**config.mk**
```make
export PLATFORM = asap7
export DESIGN_NAME = s100_slave_port
export DESIGN_NICKNAME = d
export VERILOG_FILES = /design/src/rtl/s100_slave_pkg.sv /design/src/rtl/s100_sync.sv /design/src/rtl/s100_slave_port.sv
export SDC_FILE = /design/constraint.sdc
export NUM_CORES = 1
export LEC_CHECK = 0
export BUFFER_PORTS_ARGS = -buffer_cell BUFx2_ASAP7_75t_R
export CAP_MARGIN = 20
export CORE_ASPECT_RATIO = 2
export CORE_UTILIZATION = 45
export CORNER = BC
export DETAILED_ROUTE_END_ITERATION = 8
export PLACE_DENSITY = 0.72
export SYNTH_ARGS = -nofsm -noshare
export SYNTH_HDL_FRONTEND = slang
export SYNTH_SLANG_ARGS = --single-unit
export TNS_END_PERCENT = 50
```
**constraint.sdc**
```tcl
# times in ps, capacitances in fF
create_clock -name clockIn -period 380 [get_ports clockIn]
set_clock_uncertainty 15 [all_clocks]
set_input_delay 57 -clock clockIn [delete_from_list [all_inputs] [get_ports clockIn]]
set_output_delay 57 -clock clockIn [all_outputs]
set_load 10 [all_outputs]
```
**src/rtl/s100_slave_pkg.sv**
```systemverilog
// Shared types and constants for the S-100 bus slave port.
package s100_slave_pkg;

  typedef enum logic [3:0] {
    IDLE, LATCH, REQ_RD, WAIT_RD, DRIVE, WAIT_WR, REQ_WR, WAIT_ACK_WR, DONE
  } state_t;

  typedef enum logic [1:0] {IO_RD, IO_WR, MEM_RD, MEM_WR} cyc_t;

  localparam int         SYNC_DEPTH    = 2;
  localparam logic [7:0] TIMEOUT_RDATA = 8'hFF;

endpackage

```
**src/rtl/s100_sync.sv**
```systemverilog
// Multi-flop synchronizer for a bundle of asynchronous bus inputs.
// Each bit resets to its own idle level so no false edge appears after reset.
module s100_sync
  import s100_slave_pkg::*;
#(
  parameter int               WIDTH   = 1,
  parameter logic [WIDTH-1:0] RST_VAL = '0
) (
  input  logic             clk,
  input  logic             rst_n,
  input  logic [WIDTH-1:0] d,
  output logic [WIDTH-1:0] q
);

  logic [WIDTH-1:0] stage_reg [SYNC_DEPTH];

  always_ff @(posedge clk or negedge rst_n) begin
    if (!rst_n) begin
      for (int i = 0; i < SYNC_DEPTH; i++) stage_reg[i] <= RST_VAL;
    end else begin
      stage_reg[0] <= d;
      for (int i = 1; i < SYNC_DEPTH; i++) stage_reg[i] <= stage_reg[i-1];
    end
  end

  assign q = stage_reg[SYNC_DEPTH-1];

endmodule

```
**src/rtl/s100_slave_port.sv**
```systemverilog
// S-100 bus slave: turns decoded I/O (and optionally memory) cycles into back-end register requests.
// Define S100_SLAVE_MEM_EN to enable the memory-window decode and reg_is_mem.
module s100_slave_port
  import s100_slave_pkg::*;
#(
  parameter logic [7:0]  IO_BASE     = 8'hA0,
  parameter logic [7:0]  IO_MASK     = 8'hF0,
  parameter logic [19:0] MEM_BASE    = 20'hE0000,
  parameter logic [19:0] MEM_MASK    = 20'hF0000,
  parameter int          TIMEOUT_CYC = 255
) (
  input  logic        clockIn,
  input  logic        s100_n_RESET,
  input  logic [19:0] bus_adr,
  input  logic [7:0]  bus_din,
  input  logic        bus_sINP,
  input  logic        bus_sOUT,
  input  logic        bus_sMEMR,
  input  logic        bus_sMWRT,
  input  logic        bus_pSYNC,
  input  logic        bus_n_pSTVAL,
  input  logic        bus_pDBIN,
  input  logic        bus_n_pWR,
  output logic [7:0]  bus_dout,
  output logic        bus_dout_oe,
  output logic        bus_rdy,
  output logic [19:0] reg_addr,
  output logic        reg_rd,
  output logic        reg_wr,
  output logic [7:0]  reg_wdata,
  input  logic [7:0]  reg_rdata,
  input  logic        reg_ack,
  output logic        reg_is_mem,
  output logic        timeout_err
);

  localparam int              SYNC_W      = 36;
  localparam logic [SYNC_W-1:0] SYNC_RST  = 36'h5;  // n_pSTVAL and n_pWR idle high
  localparam logic [7:0]      TIMEOUT_LIM = 8'(TIMEOUT_CYC);

  logic [SYNC_W-1:0] sync_q;
  logic [19:0] s_adr;
  logic [7:0]  s_din;
  logic s_sinp, s_sout, s_smemr, s_smwrt, s_psync, s_n_pstval, s_pdbin, s_n_pwr;

  s100_sync #(.WIDTH(SYNC_W), .RST_VAL(SYNC_RST)) u_sync (
    .clk   (clockIn),
    .rst_n (s100_n_RESET),
    .d     ({bus_adr, bus_din, bus_sINP, bus_sOUT, bus_sMEMR, bus_sMWRT,
             bus_pSYNC, bus_n_pSTVAL, bus_pDBIN, bus_n_pWR}),
    .q     (sync_q)
  );

  assign {s_adr, s_din, s_sinp, s_sout, s_smemr, s_smwrt,
          s_psync, s_n_pstval, s_pdbin, s_n_pwr} = sync_q;

  state_t      state_reg, state_next;
  logic [3:0]  stat_reg, stat_next;  // {sINP, sOUT, sMEMR, sMWRT}
  logic [19:0] addr_reg, addr_next;
  logic [7:0]  wdata_reg, wdata_next, dout_reg, dout_next, cnt_reg, cnt_next;
  logic oe_reg, oe_next, rdy_reg, rdy_next, rd_reg, rd_next, wr_reg, wr_next;
  logic is_mem_reg, is_mem_next, err_reg, err_next;
  logic stval_prev_reg, pdbin_prev_reg, n_pwr_prev_reg;
  logic stval_fall, pdbin_fall, n_pwr_rise, expired;
  logic io_hit, mem_hit, hit;
  cyc_t cyc_type;

  assign stval_fall = stval_prev_reg & ~s_n_pstval;
  assign pdbin_fall = pdbin_prev_reg & ~s_pdbin;
  assign n_pwr_rise = ~n_pwr_prev_reg & s_n_pwr;
  assign expired    = (cnt_reg == TIMEOUT_LIM);

  assign io_hit = (stat_reg[3] | stat_reg[2]) &&
                  ((addr_reg[7:0] & IO_MASK) == (IO_BASE & IO_MASK));
`ifdef S100_SLAVE_MEM_EN
  assign mem_hit = (stat_reg[1] | stat_reg[0]) &&
                   ((addr_reg & MEM_MASK) == (MEM_BASE & MEM_MASK));
`else
  logic unused_mem;
  assign mem_hit    = 1'b0;
  assign unused_mem = ^{MEM_BASE, MEM_MASK};
`endif
  assign hit = io_hit | mem_hit;

  always_comb begin
    if (mem_hit) cyc_type = stat_reg[1] ? MEM_RD : MEM_WR;
    else         cyc_type = stat_reg[3] ? IO_RD : IO_WR;
  end

  always_comb begin
    state_next  = state_reg;
    stat_next   = stat_reg;
    addr_next   = addr_reg;
    wdata_next  = wdata_reg;
    dout_next   = dout_reg;
    oe_next     = oe_reg;
    rdy_next    = rdy_reg;
    is_mem_next = is_mem_reg;
    err_next    = err_reg;
    rd_next     = 1'b0;
    wr_next     = 1'b0;
    cnt_next    = '0;
    case (state_reg)
      IDLE: if (s_psync && stval_fall) begin
        state_next = LATCH;
        addr_next  = s_adr;
        stat_next  = {s_sinp, s_sout, s_smemr, s_smwrt};
      end
      LATCH: begin
        if (!hit) begin
          state_next = DONE;
        end else begin
          rdy_next    = 1'b0;
          is_mem_next = mem_hit;
          if (cyc_type == IO_RD || cyc_type == MEM_RD) begin
            state_next = REQ_RD;
            rd_next    = 1'b1;
          end else begin
            state_next = WAIT_WR;
          end
        end
      end
      REQ_RD: state_next = WAIT_RD;
      WAIT_RD: begin
        // Master abort beats a late ack; an ack beats the timeout.
        if (pdbin_fall) begin
          state_next = DONE;
          rdy_next   = 1'b1;
          oe_next    = 1'b0;
        end else if (reg_ack) begin
          state_next = DRIVE;
          dout_next  = reg_rdata;
          rdy_next   = 1'b1;
        end else if (expired) begin
          state_next = DRIVE;
          dout_next  = TIMEOUT_RDATA;
          rdy_next   = 1'b1;
          err_next   = 1'b1;
        end else begin
          cnt_next = cnt_reg + 8'd1;
        end
      end
      DRIVE: begin
        if (s_psync || !s_pdbin) begin
          oe_next    = 1'b0;
          state_next = DONE;
        end else begin
          oe_next = 1'b1;
        end
      end
      WAIT_WR: if (!s_n_pwr) begin
        wdata_next = s_din;
        wr_next    = 1'b1;
        state_next = REQ_WR;
      end
      REQ_WR: state_next = WAIT_ACK_WR;
      WAIT_ACK_WR: begin
        if (n_pwr_rise || reg_ack) begin
          state_next = DONE;
          rdy_next   = 1'b1;
        end else if (expired) begin
          state_next = DONE;
          rdy_next   = 1'b1;
          err_next   = 1'b1;
        end else begin
          cnt_next = cnt_reg + 8'd1;
        end
      end
      DONE: if (!s_psync && s_n_pstval && !s_pdbin && s_n_pwr) state_next = IDLE;
      default: state_next = IDLE;
    endcase
  end

  always_ff @(posedge clockIn or negedge s100_n_RESET) begin
    if (!s100_n_RESET) begin
      state_reg      <= IDLE;
      stat_reg       <= '0;
      addr_reg       <= '0;
      wdata_reg      <= '0;
      dout_reg       <= '0;
      cnt_reg        <= '0;
      oe_reg         <= 1'b0;
      rdy_reg        <= 1'b1;
      rd_reg         <= 1'b0;
      wr_reg         <= 1'b0;
      is_mem_reg     <= 1'b0;
      err_reg        <= 1'b0;
      stval_prev_reg <= 1'b1;
      pdbin_prev_reg <= 1'b0;
      n_pwr_prev_reg <= 1'b1;
    end else begin
      state_reg      <= state_next;
      stat_reg       <= stat_next;
      addr_reg       <= addr_next;
      wdata_reg      <= wdata_next;
      dout_reg       <= dout_next;
      cnt_reg        <= cnt_next;
      oe_reg         <= oe_next;
      rdy_reg        <= rdy_next;
      rd_reg         <= rd_next;
      wr_reg         <= wr_next;
      is_mem_reg     <= is_mem_next;
      err_reg        <= err_next;
      stval_prev_reg <= s_n_pstval;
      pdbin_prev_reg <= s_pdbin;
      n_pwr_prev_reg <= s_n_pwr;
    end
  end

  assign bus_dout    = dout_reg;
  assign bus_dout_oe = oe_reg;
  assign bus_rdy     = rdy_reg;
  assign reg_addr    = addr_reg;
  assign reg_rd      = rd_reg;
  assign reg_wr      = wr_reg;
  assign reg_wdata   = wdata_reg;
  assign reg_is_mem  = is_mem_reg;
  assign timeout_err = err_reg;

endmodule

```
* Word-level counts from Yosys, hierarchy flattened
Cells that the tools add are included.
W data, S select, Z words.
** Word-level totals
- Register bits :: 132
- Bits of input ports :: 47
- Output and inout port bits :: 42
- Word-level logic and storage cells :: 110
** Operators by class
- Add/subtract/negate cells :: 1
- Eq/ne operators :: 22
- Muxes and demuxes :: 39
- Bitwise logic cells :: 9
- Reduce and logical (&&, ||, !) cells :: 23
** Operator list (count)
- $mux W8 :: 6
- $mux W4 :: 10
- $pmux W4 S9 :: 1
- $ne A2 B2 Y1 const B :: 9
- $mux W1 :: 17
- $eq A4 B3 Y1 const B :: 4
- $pmux W8 S2 :: 1
- $add A8 B1 Y8 const B :: 1
- $eq A4 B2 Y1 const B :: 2
- $eq A4 B4 Y1 const B :: 2
- $eq A8 B8 Y1 const B :: 1
- $reduce_and A2 Y1 :: 4
- $reduce_and A6 Y1 :: 1
- $reduce_bool A2 Y1 :: 3
- $logic_and A1 B1 Y1 :: 5
- $not A1 Y1 :: 5
- $eq A4 B1 Y1 const B :: 1
- $logic_not A4 Y1 :: 1
- $ne A4 B4 Y1 const B :: 1
- $pmux W1 S2 :: 2
- $reduce_and A4 Y1 :: 1
- $and A1 B1 Y1 :: 3
- $logic_or A1 B1 Y1 :: 3
- $mux W3 :: 1
- 8 further kinds :: 9

* Depth between registers and ports, before layout
Gate-level depths: netlist of run 1.
- Word-level depth :: 6
- Gate-level depth with buffers :: 7
- Depth with buffers taken out :: 5

* Modules after synthesis
From an unflattened synthesis of run 1, not the netlist that was laid out.
** Unflattened totals
- Cell total of the unflattened synthesis :: 459
- Area total of the unflattened synthesis :: 75.947 sq um
** Modules (own cells, without submodules)
- s100_slave_port :: instances 1, cells each 278, area an instance 40.737 sq um, sequential area each 21.987 sq um
- s100_sync :: instances 1, cells each 181, area an instance 35.211 sq um, sequential area each 27.294 sq um

* Worst setup path before layout of run 1
No wires, ideal clock.
- Path kind :: register -> register
- From :: register cnt_reg[0]
- To :: register state_reg[2]
- Library setup time :: 5.2 ps
- Arrival time :: 194.5 ps
- Data required time :: 359.8 ps
- Slack :: 165.3 ps
- Cell stages (with the launch flop) :: 7
- Path buffers :: 1
- Period minus slack after synthesis :: 214.7 ps
- Cells stage by stage :: DFFASRHQNx1 > OR4x2 > OR5x1 > AND4x1 > BUFx6f > OR5x1 > OA21x2
** On the way
- Cells in the longest elaborated chain, start to end :: 3
- Elaborated cells on any way between the ends :: 4
- Classes of those cells :: 3 x eq/ne; 1 x reduce/logical
** Ends and longest elaborated chain
- start: declaration :: RTL line s100_slave_port.sv:60 : logic [7:0] wdata_reg, wdata_next, dout_reg, dout_next, cnt_reg, cnt_next;
- start signal: assignment :: RTL line s100_slave_port.sv:197 : cnt_reg <= cnt_next;
- $eq A8 B8 Y1 (*) :: RTL line s100_slave_port.sv:71 : assign expired = (cnt_reg == TIMEOUT_LIM);
- $ne A4 B4 Y1 (no source line) or $ne A3 B3 Y1 (tied branches)
- $reduce_and A6 Y1 (no source line) (*)
- end signal: assignment :: RTL line s100_slave_port.sv:192 : state_reg <= state_next;
- end: declaration :: RTL line s100_slave_port.sv:57 : state_t state_reg, state_next;
Mark *: on every way between the ends. The rest lies on a longest branch, timed or not.
A chain may end at the register's enable or synchronous reset.

* Worst setup path in the final report of run 1
- From :: register state_reg[2]
- To :: register addr_reg[19], in the netlist reg_addr[19]
** On the way
- Cells in the longest elaborated chain, start to end :: 2
** Ends and longest elaborated chain
- $logic_not A4 Y1 :: RTL line s100_slave_port.sv:103 : case (state_reg)
- $reduce_and A2 Y1 (no source line)
- end signal: assignment :: RTL line s100_slave_port.sv:194 : addr_reg <= addr_next;
- end: declaration :: RTL line s100_slave_port.sv:59 : logic [19:0] addr_reg, addr_next;
Every way passes these cells.

==> flow_results.org, run 1 <==
** Run status
- Run status :: finished with violations
- The checks that failed: negative hold slack.

** STA
- Number of hold violations in the final report :: 3
- Derived from the worst setup path, the maximum achievable clock frequency is between 4 and 5 GHz.
- In this run the tightest slew margin relative to its limit is roughly 46%.
- Final setup fails :: 0
- Dividing the final minimum period by the clock period gives a little over three fifths.
- WHS :: -2.119 ps
- For the final routed database, the setup TNS stands at 0 ps.
- Minimum clock period after layout :: 239.8 ps
- Final count of pins violating max slew :: 0
- Tightest Pin Transition :: about 170 ps
- Unrepaired setup endpoints after global routing :: no

** Synthesis
- Cell types with the largest area share after synthesis :: DFFASRHQNx1_ASAP7_75t_R (70%), INVx1_ASAP7_75t_R (6.1%), OA21x2_ASAP7_75t_R (5.1%)
- After synthesis, the largest area contributor takes up 70.32% of total cell area.
- The cell area that synthesis handed to floorplanning was about 68 sq um.
- A synthesized cell averages roughly 0.18 sq um.
- Number of instances in the synthesized netlist :: roughly 380
- For this run, the number of Yosys warnings is 1.
- After synthesis, flip-flops and latches occupy 70.32% of the total area.
- Post-synthesis cell type count :: 30
- The largest total area in the synthesized netlist belongs to DFFASRHQNx1_ASAP7_75t_R.
- Register bit count reported by yosys :: about 130

** Worst setup path
- The critical path is of the flip-flop to flip-flop type.
- The largest individual stage delay along the critical path comes from the cell DFFASRHQNx1_ASAP7_75t_R.
- In this run the worst path has a maximum fanout of 43.
- STA puts the critical path data required time at roughly 410 ps.
- Type of element launching the critical path :: flip-flop
- Data arrival, critical path :: about 270 ps
- Largest stage delay on the critical path :: 67 ps
- STA classifies the critical path endpoint as a flip-flop.
- Among cell families on the critical path, the largest total delay comes from flip-flops.
- Number of buffers and inverters on the critical path :: 2
- Chain of cells forming the critical path :: AND4x1 > INVx1 > NOR2x1 > BUFx3 > NAND2x1 > OA21x2

** Clocking
- Root buffer selected by CTS :: BUFx4_ASAP7_75t_R
- Setup Buffers After CTS :: 0
- Clock latency on the worst-skew pair, taken at its later pin, is ~62 ps.
- Number of clock sinks seen by CTS :: 126
- Gates resized during post-CTS repair numbered 0.
- In this run, CTS created clock tree buffers numbering 17.
- TritonCTS clock tree :: done
- The H-tree was split into 4 levels.
- After clock tree synthesis, the clock-pin slew on the worst setup and hold paths is approximately 11 ps.
- The number of hold buffers added after CTS was 76.
- The clock passes through at most 2 buffers.

** Layout
- 0 antenna diodes ended up in the layout.
- Most frequent standard cell in the layout excluding fill and tap cells :: BUFx2_ASAP7_75t_R
- Number of cells in the finished layout apart from fillers :: just over 800
- Fraction of layout cells with a size suffix above 1 :: between 30% and 40%
- Compared with the post-synthesis result, the final layout area differs by 38.85%.
- Layout Nets :: 735
- The library cells used most frequently in the layout, excluding fill and tap cells, are BUFx2_ASAP7_75t_R (170), DFFASRHQNx1_ASAP7_75t_R (126), TIEHIx1_ASAP7_75t_R (126), INVx1_ASAP7_75t_R (95), NAND2x1_ASAP7_75t_R (35).

** Route
- Number of iterations in the first detailed-routing pass :: 4
- Sum of routed wire length over all layers :: roughly 1100 um
- The first routing iteration left 105 violations.
- Once detail routing completed, the nets flagged for antenna violations numbered 0.
- The final route contains about 4,300 vias.
- Dividing the detail-routed wire length by the instance count gives ~1.4 um.
- Remaining DRCs :: 0
- In the routed layout, each cell is associated on average with a via count of approximately 5.2.

** Floorplanning
- Area inside the core boundary :: approximately 150 sq um
- The die covers 207.1 sq um.
- Row generation in the floorplan step produced 64 rows.
- The die is about 11 um wide.
- I/O pin total :: ~90
- Die span in y :: 19.37 um
- Starting utilization of the core area :: 45.50%

** Place
- Final HPWL from detailed placement :: 712.4 um
- Buffers placed on the I/O ports in this run total 85.
- DP Cell Count :: ~700
- Gp weighted congestion :: a little over 0.5

** Pwr
- Worst ir drop on vdd :: between 4000 and 5000 uV
- Power spread over the standard cell area amounts to 19,620 mW/mm^2.
- Leakage dissipation :: between 40 and 50 nW

** Global route
- Global route overflow :: 0
- All-layer global routing usage :: under 10%
- The first global-routing pass estimated approximately 1900 um of wire.
- Entering global routing, the biggest net connects 64 pins.
- Via count of the first global-routing pass :: 4,149

** Run
- Reported max-cap violation count :: 0

** Hold path
- The worst hold path belongs to the class input pin to asynchronous set/reset pin.
logic make-up (layout without fill, tap and decap cells):
family	count (synthesis)	in the layout	synth area share [%]
buf+inv	106	300	7.555
flops	126	126	70.32
xor+xnor	3	3	0.7083
other cells	2	127	0.1288
simple gates	84	84	11.48
compound gates	60	60	9.809
where the power goes:
group          switching (mW)  total, mW  internal [mW]
Clock                   0.217      0.547          0.330
Combinational           0.435      0.678          0.242
Sequential             0.0622      0.625          0.563
synthesized netlist by cell type (all sizes together):
master	count
AO32	5
AND4	5
OAI21	3
TIEHI	1
AND3	12
AND2	10
OA211	1
OR5	2
AO21	4
INV	95
OR2	2
OA21	34
AOI21	3
NOR3	1
TIELO	1
NOR2	7
DFFASRHQN	126
NAND2	35
AO221	1
AND5	1
OR4	5
XOR2	3
AOI22	8
OR3	4
AO22	1
BUF	11
per-layer routing:
metal  vias up  wire length, um  track usage (%)
M1        1660                -                -
M2        2357              361            13.43
M3         248              588            14.75
M4          38              146            4.291
M5           0               33            2.577
M6           0                0                0
M7           -                0                0
worst paths after layout:
kind,from,to,slack [ps],cells past startpoint
worst min register to register,u_sync.stage_reg[47],u_sync.q[11],12,1
max in group asynchronous,s100_n_RESET,cnt_reg[7],261,2
worst max register to register,state_reg[2],reg_addr[19],140,6
worst min-delay path,s100_n_RESET,reg_wdata[6],-2,1
worst max-delay path,state_reg[2],reg_addr[19],140,6
min in group clockIn,bus_sINP,u_sync.stage_reg[43],3,3
through the flow:
| step | total power [mW] | hold WS [ps] | instance area, sq um | worst slack [ps] | util (%) |
|---|---|---|---|---|---|
| floorplan | 1.168 | 15.83 | 73.40 | 165.3 | - |
| global placement | 1.288 | 15.89 | 82.68 | 149.2 | 55.38 |
| detailed placement | 1.292 | 16.06 | 82.68 | 148.1 | 55.38 |
| CTS | 1.854 | 0.8236 | 93.59 | 144.1 | 62.69 |
| global route | 1.902 | -0.5483 | 94.32 | 137.0 | 63.17 |
| finish | 1.850 | -2.119 | 94.32 | 140.2 | 63.17 |
area by class of cell:
type	count	area [sq um]
Clock buffer	21	4.243
Clock inverter	10	1.123
Fill cell	691	54.98
Inverter	95	4.155
Multi-Input combinational cell	147	14.94
Sequential cell	126	47.76
Tap cell	128	3.732
Tie cell	127	5.555
Timing Repair Buffer	174	12.80
Power figures use the tool's default switching activity.
==> run 2, diff against run 1 <==
Settings changed: PLACE_DENSITY 0.72 to 0.74.
Clock period 380 ps to 210 ps, I/O delays scaled along.
==> flow_results.org, run 2 (synthesis results as in run 1) <==
** Run status
- The run finished with clean final reports.

** Worst setup path
- Critical Path RT :: ~250 ps
- Data arrival, critical path :: between 200 and 250 ps
- Endpoint class of the critical path :: flip-flop
- The worst setup path is launched from a flip-flop.
- Of all nets on the critical path, the largest fanout is 7.
- Critical path class :: flip-flop to flip-flop

** Place
- Input/output buffers :: 85
- Once detailed placement completed, the half-perimeter wirelength came to roughly 750 um.
- DP Cell Count :: 730
- At the end of routability-driven placement, the weighted congestion stood at 0.5522.
- Pre-CTS WS :: 8.527 ps
- Once placement finished, the instance area stood at ~85 sq um.

** Route
- Total via count in the routed design :: about 5,000
- Sum of routed wire length over all layers :: between 1000 and 1500 um
- Vias per std cell :: between 5 and 6
- Remaining DRCs :: 0
- Routed length per placed instance :: 1.465 um
- Drt first-iter violations :: 96
- Number of iterations in the first detailed-routing pass :: 3
- Post-DRT Antenna Nets :: 0

** STA
- For the finished layout, the period the worst path requires is 207.4 ps.
- At the pin with the least slew margin, the transition time is 72.33 ps.
- Maximum clock frequency :: a little under 5 GHz
- Final clock period utilization by the worst path :: a little over nine tenths
- Setup repair after global routing left no endpoint under its margin.
- Number of hold violations in the final report :: 0
- Max-slew headroom :: 77.40%
- Setup TNS :: 0 ps
- The number of pins with negative max-slew slack in the final report came to 0.
- Setup violations remaining at the end of the flow were counted as 0.
- Setup WS post-layout :: 2.598 ps

** Pwr
- Power spread over the standard cell area amounts to between 30,000 and 40,000 mW/mm^2.
- Power consumption :: around 3.5 mW
- In this run the static leakage power is roughly 48 nW.
- VDD sags by at most 11,810 uV.

** Global route
- Layer with the highest usage after global routing :: M3
- Global routing consumed, on the M4 layer, approximately 3.8% of the routing resources.
- In the global route stage, overall resource usage came out at approximately 8.1%.
- Global route overflow :: 0
- M3 Track Usage GR :: a little under a fifth
- The number of global-route vias before repair was approximately 4,800.
- Largest net degree at the start of global routing :: 35
- Wire length of the first global-routing pass :: approximately 2100 um
- M2 global-route usage :: between 10% and 20%

** Clocking
- Number of buffers created by CTS :: 17
- Clock transition at the registers of the reported paths :: 13 ps
- The longest clock path from root to sink contains 2 buffers.
- Clock latency of the later-clocked register in the worst-skew pair :: around 62 ps
- TritonCTS clock tree :: done
- The clock drives ~130 sinks.
- Root buffer selected by CTS :: BUFx4_ASAP7_75t_R
- Maximum level of the CTS H-tree :: 4

** Layout
- Most frequent cells in the layout :: BUFx2_ASAP7_75t_R (271), DFFASRHQNx1_ASAP7_75t_R (126), TIEHIx1_ASAP7_75t_R (126), INVx1_ASAP7_75t_R (95), NAND2x1_ASAP7_75t_R (35)
- Design Area, Final :: 104.0 sq um
- Once layout is complete, the cells apart from fillers number between 900 and 1,000.
- Fraction of layout cells with a size suffix above 1 :: about 47%
- The number of antenna diodes in the final layout is 0.
- The final layout contains around 860 nets.
- The area growth from synthesis to layout is 53.04%.
- The library cell used most frequently in the layout, excluding fill and tap cells, is BUFx2_ASAP7_75t_R.

** Hold path
- Path class of the lowest-slack min-delay path :: input pin to flip-flop

** Floorplanning
- After floorplanning, the core was sized to cover 149.3 sq um.
- In this run the count of I/O pins placed on the die edge is 89.
- Measured along the x axis, the die boundary spans between 10 and 15 um.
- After floorplanning, the core was divided into 64 placement rows.
- Starting utilization of the core area :: a little under half
- The die covers a little over 200 sq um.
- Die span in y :: approximately 19 um

** Run
- Reported max-cap violation count :: 0
## run 2: changes by cell type in the layout (fill, tap and decap cells not counted)
cell / change
NOR2x2_ASAP7_75t_R: +1
BUFx2_ASAP7_75t_R: +101
BUFx12_ASAP7_75t_R: -1
NOR2x1_ASAP7_75t_R: -1
BUFx3_ASAP7_75t_R: +17
BUFx8_ASAP7_75t_R: -1
INVx5_ASAP7_75t_R: +2
CKINVDCx5p33_ASAP7_75t_R: +1
CKINVDCx6p67_ASAP7_75t_R: +1
INVx4_ASAP7_75t_R: -2
BUFx6f_ASAP7_75t_R: +3
## run 2: where the power goes
part	leakage, nW	total [mW]	internal (mW)	switching [mW]
Sequential	14.9	1.12	1.02	0.0975
Combinational	28.1	1.35	0.511	0.837
Clock	4.65	0.988	0.561	0.427
## run 2: stage by stage
stage,util (%),hold WS (ps)
after floorplan,-,-9.292
after global placement,56.61,15.89
after detailed placement,56.61,16.11
after CTS,67.92,-23.28
after global routing,69.63,-1.097
final,69.63,1.161
## run 2: routing by layer
layer  wire (um)  vias up
M7             0        -
M6             0        0
M5            34        0
M4           133       37
M3           790      273
M2           431     2744
M1             -     1901
## run 2: worst max-delay path, cell delays in order (launching register included)
cell,delay (ps)
DFFASRHQNx1_ASAP7_75t_R,60
INVx1_ASAP7_75t_R,17
BUFx3_ASAP7_75t_R,17
AND3x1_ASAP7_75t_R,20
AO32x1_ASAP7_75t_R,28
NOR3x1_ASAP7_75t_R,19
AO22x1_ASAP7_75t_R,24
## run 2: path summary, 6_finish.rpt
path / startpoint / to / slack [ps] / cells past startpoint
hold reg to reg: u_sync.stage_reg[60] / u_sync.q[24] / 14 / 1
setup / recovery: state_reg[2] / state_reg[3] / 3 / 6
setup reg to reg: state_reg[2] / state_reg[3] / 3 / 6
hold / removal: bus_adr[13] / u_sync.stage_reg[65] / 1 / 5
min in group asynchronous: s100_n_RESET / u_sync.q[10] / 9 / 5
max in group asynchronous: s100_n_RESET / u_sync.q[2] / 101 / 6
## run 2: layout make-up
| cell class | count | area, sq um |
|---|---|---|
| Clock buffer | 20 | 3.907 |
| Clock inverter | 12 | 1.823 |
| Fill cell | 690 | 45.34 |
| Inverter | 95 | 4.155 |
| Multi-Input combinational cell | 147 | 15.00 |
| Sequential cell | 126 | 47.76 |
| Tap cell | 128 | 3.732 |
| Tie cell | 127 | 5.555 |
| Timing Repair Buffer | 294 | 22.02 |
## run 2: timing repair
action                                  4_1_cts  5_1_grt
setup buffers                                 0        1
endpoints found under the setup margin        0        9
hold buffers                                153       33
hold endpoints to repair                    173       16
gates resized for setup                       0        1
==> run 3, diff against run 2 <==
==> constraint.sdc (replaced) <==
# times in ps, capacitances in fF
create_clock -name clockIn -period 210 [get_ports clockIn]
set_clock_uncertainty 15 [all_clocks]
set_input_delay 42 -clock clockIn [delete_from_list [all_inputs] [get_ports clockIn]]
set_output_delay 42 -clock clockIn [all_outputs]
set_load 10 [all_outputs]
==> flow_results.org, run 3 (synthesis results as in run 1) <==
** Worst setup path
- Largest stage delay on the critical path :: around 52 ps
- Critical path class :: flip-flop to flip-flop
- The worst setup path is launched from a flip-flop.
- Among all stages on the critical path, the largest delay is contributed by DFFASRHQNx1_ASAP7_75t_R.
- Maximum net fanout on the critical path :: 5
- The signal on the critical path passes through INVx1 > AND3x1 > AND4x1 > BUFx3 > AND3x1.
- STA classifies the critical path endpoint as a flip-flop.
- Data arrives at the worst endpoint at between 200 and 250 ps.
- CP dominant cell by count :: AND3x1_ASAP7_75t_R
- Critical Path RT :: about 240 ps

** Clocking
- Number of buffers created by CTS :: 17
- TritonCTS built the clock tree.
- Clock transition at the registers of the reported paths :: around 11 ps
- The clock drives around 130 sinks.
- The clock reaches the later pin of the worst-skew pair after roughly 62 ps.
- The clock tree synthesis step divided the H-tree into 4 levels.
- Clock tree synthesis selected as its root buffer the cell BUFx4_ASAP7_75t_R.
- CTS Buffer Depth :: 2

** STA
- Static timing analysis puts the maximum clock frequency at between 4 and 5 GHz.
- Setup repair after global routing left no endpoint under its margin.
- The smallest clock period supported by the final layout is computed as 205.6 ps.
- Tightest Pin Transition :: 89.51 ps
- Hold timing on the final database bottoms out at a slack of 1.574 ps.
- Final count of pins violating max slew :: 0
- Number of hold violations in the final report :: 0
- Max-slew headroom :: between 70 and 80%
- Setup violations remaining at the end of the flow were counted as 0.
- Final clock period utilization by the worst path :: a little under 100%
- Setup TNS :: 0 ps

** Route
- After detailed routing, the number of remaining DRC violations is 0.
- Number of iterations in the first detailed-routing pass :: 4
- After detailed routing, the average wire length per cell comes to 1.418 um.
- Detailed routing inserted a total of around 4,800 vias.
- Drt first-iter violations :: approximately 80
- In this run the remaining antenna-violating nets after routing total 0.
- Vias per std cell :: slightly above 5
- Summed over all layers, the routed wires come to 1309 um.

** Place
- Input/output buffers :: 85
- Gp weighted congestion :: roughly 0.56
- After detailed placement, the design holds a cell count of 730.
- Final HPWL from detailed placement :: 765.9 um

** Pwr
- Power consumption :: 3.482 mW
- Internal power consumption :: ~2.2 mW
- VDD sags by at most around 8100 uV.
- Cell area power density :: between 30,000 and 40,000 mW/mm^2
- The clock network is responsible for 29.1% of the overall power.
- For this design the total switching power over the nets is between 1 and 1.5 mW.
- Of the total power, combinational logic draws slightly below 40%.
- In this run the static leakage power is approximately 47 nW.
- In this run switching power makes up 37.46% of total power.
- Of the total power, registers draw about a third.

** Layout
- FF+latch area :: between 40 and 50 sq um
- Most frequent cells in the layout :: BUFx2_ASAP7_75t_R (242), DFFASRHQNx1_ASAP7_75t_R (126), TIEHIx1_ASAP7_75t_R (126), INVx1_ASAP7_75t_R (93), NAND2x1_ASAP7_75t_R (35)
- Multi-input gate area :: ~15 sq um
- Relative to the synthesized area, the layout overhead comes to 50.12%.
- Layout Nets :: 829
- Fraction of layout cells with a size suffix above 1 :: 45.16%
- The number of antenna diodes in the final layout is 0.
- The layout has between 700 and 800 filler cells.
- Number of cells in the finished layout apart from fillers :: around 900
- Most frequent standard cell in the layout excluding fill and tap cells :: BUFx2_ASAP7_75t_R

** Global route
- Largest net degree at the start of global routing :: 37
- The first global-routing pass estimated 2152 um of wire.
- All-layer global routing usage :: a little over 8%
- The number of global-route vias before repair is between 4,000 and 5,000.
- Summed over all layers, the global routing overflow is 0.

** Run
- Reported max-cap violation count :: 0

** Floorplanning
- Row generation in the floorplan step produced 64 rows.
- Starting utilization of the core area :: a little under half
- The die covers between 200 and 250 sq um.
- Area inside the core boundary :: approximately 150 sq um
- Die span in y :: 19.37 um
- ~90 I/O pins were placed.
- In this run the horizontal extent of the chip is 10.69 um.

** Hold path
- The worst hold path belongs to the class input pin to flip-flop.

** Run status
- The run finished with clean final reports.
-- run 3: metrics by stage --
step / cell area, sq um / worst slack, ps / utilization, %
global placement: 84.70 / 9.763 / 56.73
finish: 102.0 / 4.405 / 68.30
floorplan: 73.40 / -1.728 / -
detailed placement: 84.70 / 7.038 / 56.73
global route: 102.0 / 0.7126 / 68.30
CTS: 101.3 / 0.4151 / 67.82
-- run 3: path summary, 6_finish.rpt --
path                            slack (ps)                  from  cells after the start                    to
max in group asynchronous              103          s100_n_RESET                      4  u_sync.stage_reg[38]
worst max register to register           4          state_reg[1]                      5            cnt_reg[5]
worst min register to register          14  u_sync.stage_reg[49]                      1          u_sync.q[13]
worst max-delay path                     4          state_reg[1]                      5            cnt_reg[5]
worst min-delay path                     2          reg_rdata[3]                      5           bus_dout[3]
min in group asynchronous                4          s100_n_RESET                      4  u_sync.stage_reg[67]
-- run 3: power by group through the flow --
stage	sequential, mW	clock, mW	combinational [mW]
floorplan	1.12	0	0.997
global placement	1.12	0	1.27
detailed placement	1.13	0	1.27
CTS	1.11	1.02	1.34
global route	1.12	1.05	1.40
finish	1.11	1.01	1.36
-- run 3: timing repair --
| action | 4_1_cts | 5_1_grt |
|---|---|---|
| setup buffers | 0 | 2 |
| hold endpoints to repair | 67 | 3 |
| pin swaps | 0 | 2 |
| endpoints found under the setup margin | 1 | 11 |
| gates resized for setup | 1 | 7 |
| hold buffers | 154 | 5 |
-- run 3: layout make-up --
type	instances	area share, %
Clock inverter	7	0.5719
Tie cell	127	5.448
Tap cell	128	3.660
Timing Repair Buffer	268	20.02
Inverter	95	4.103
Multi-Input combinational cell	147	14.71
Clock buffer	25	4.647
Sequential cell	126	46.84
-- run 3: worst max-delay path, delay by kind of cell (launching register included) --
kind,cells,cell delay [ps]
simple gates,3,85
flops,1,52
buf+inv,2,37
-- run 3: metal layers --
| metal | track usage, % | wire, um | vias up |
|---|---|---|---|
| M7 | 0 | 0 | - |
| M6 | 0 | 0 | 0 |
| M3 | 18.48 | 725 | 261 |
| M4 | 3.675 | 135 | 51 |
| M5 | 3.036 | 46 | 0 |
| M2 | 14.82 | 401 | 2622 |
| M1 | - | - | 1849 |
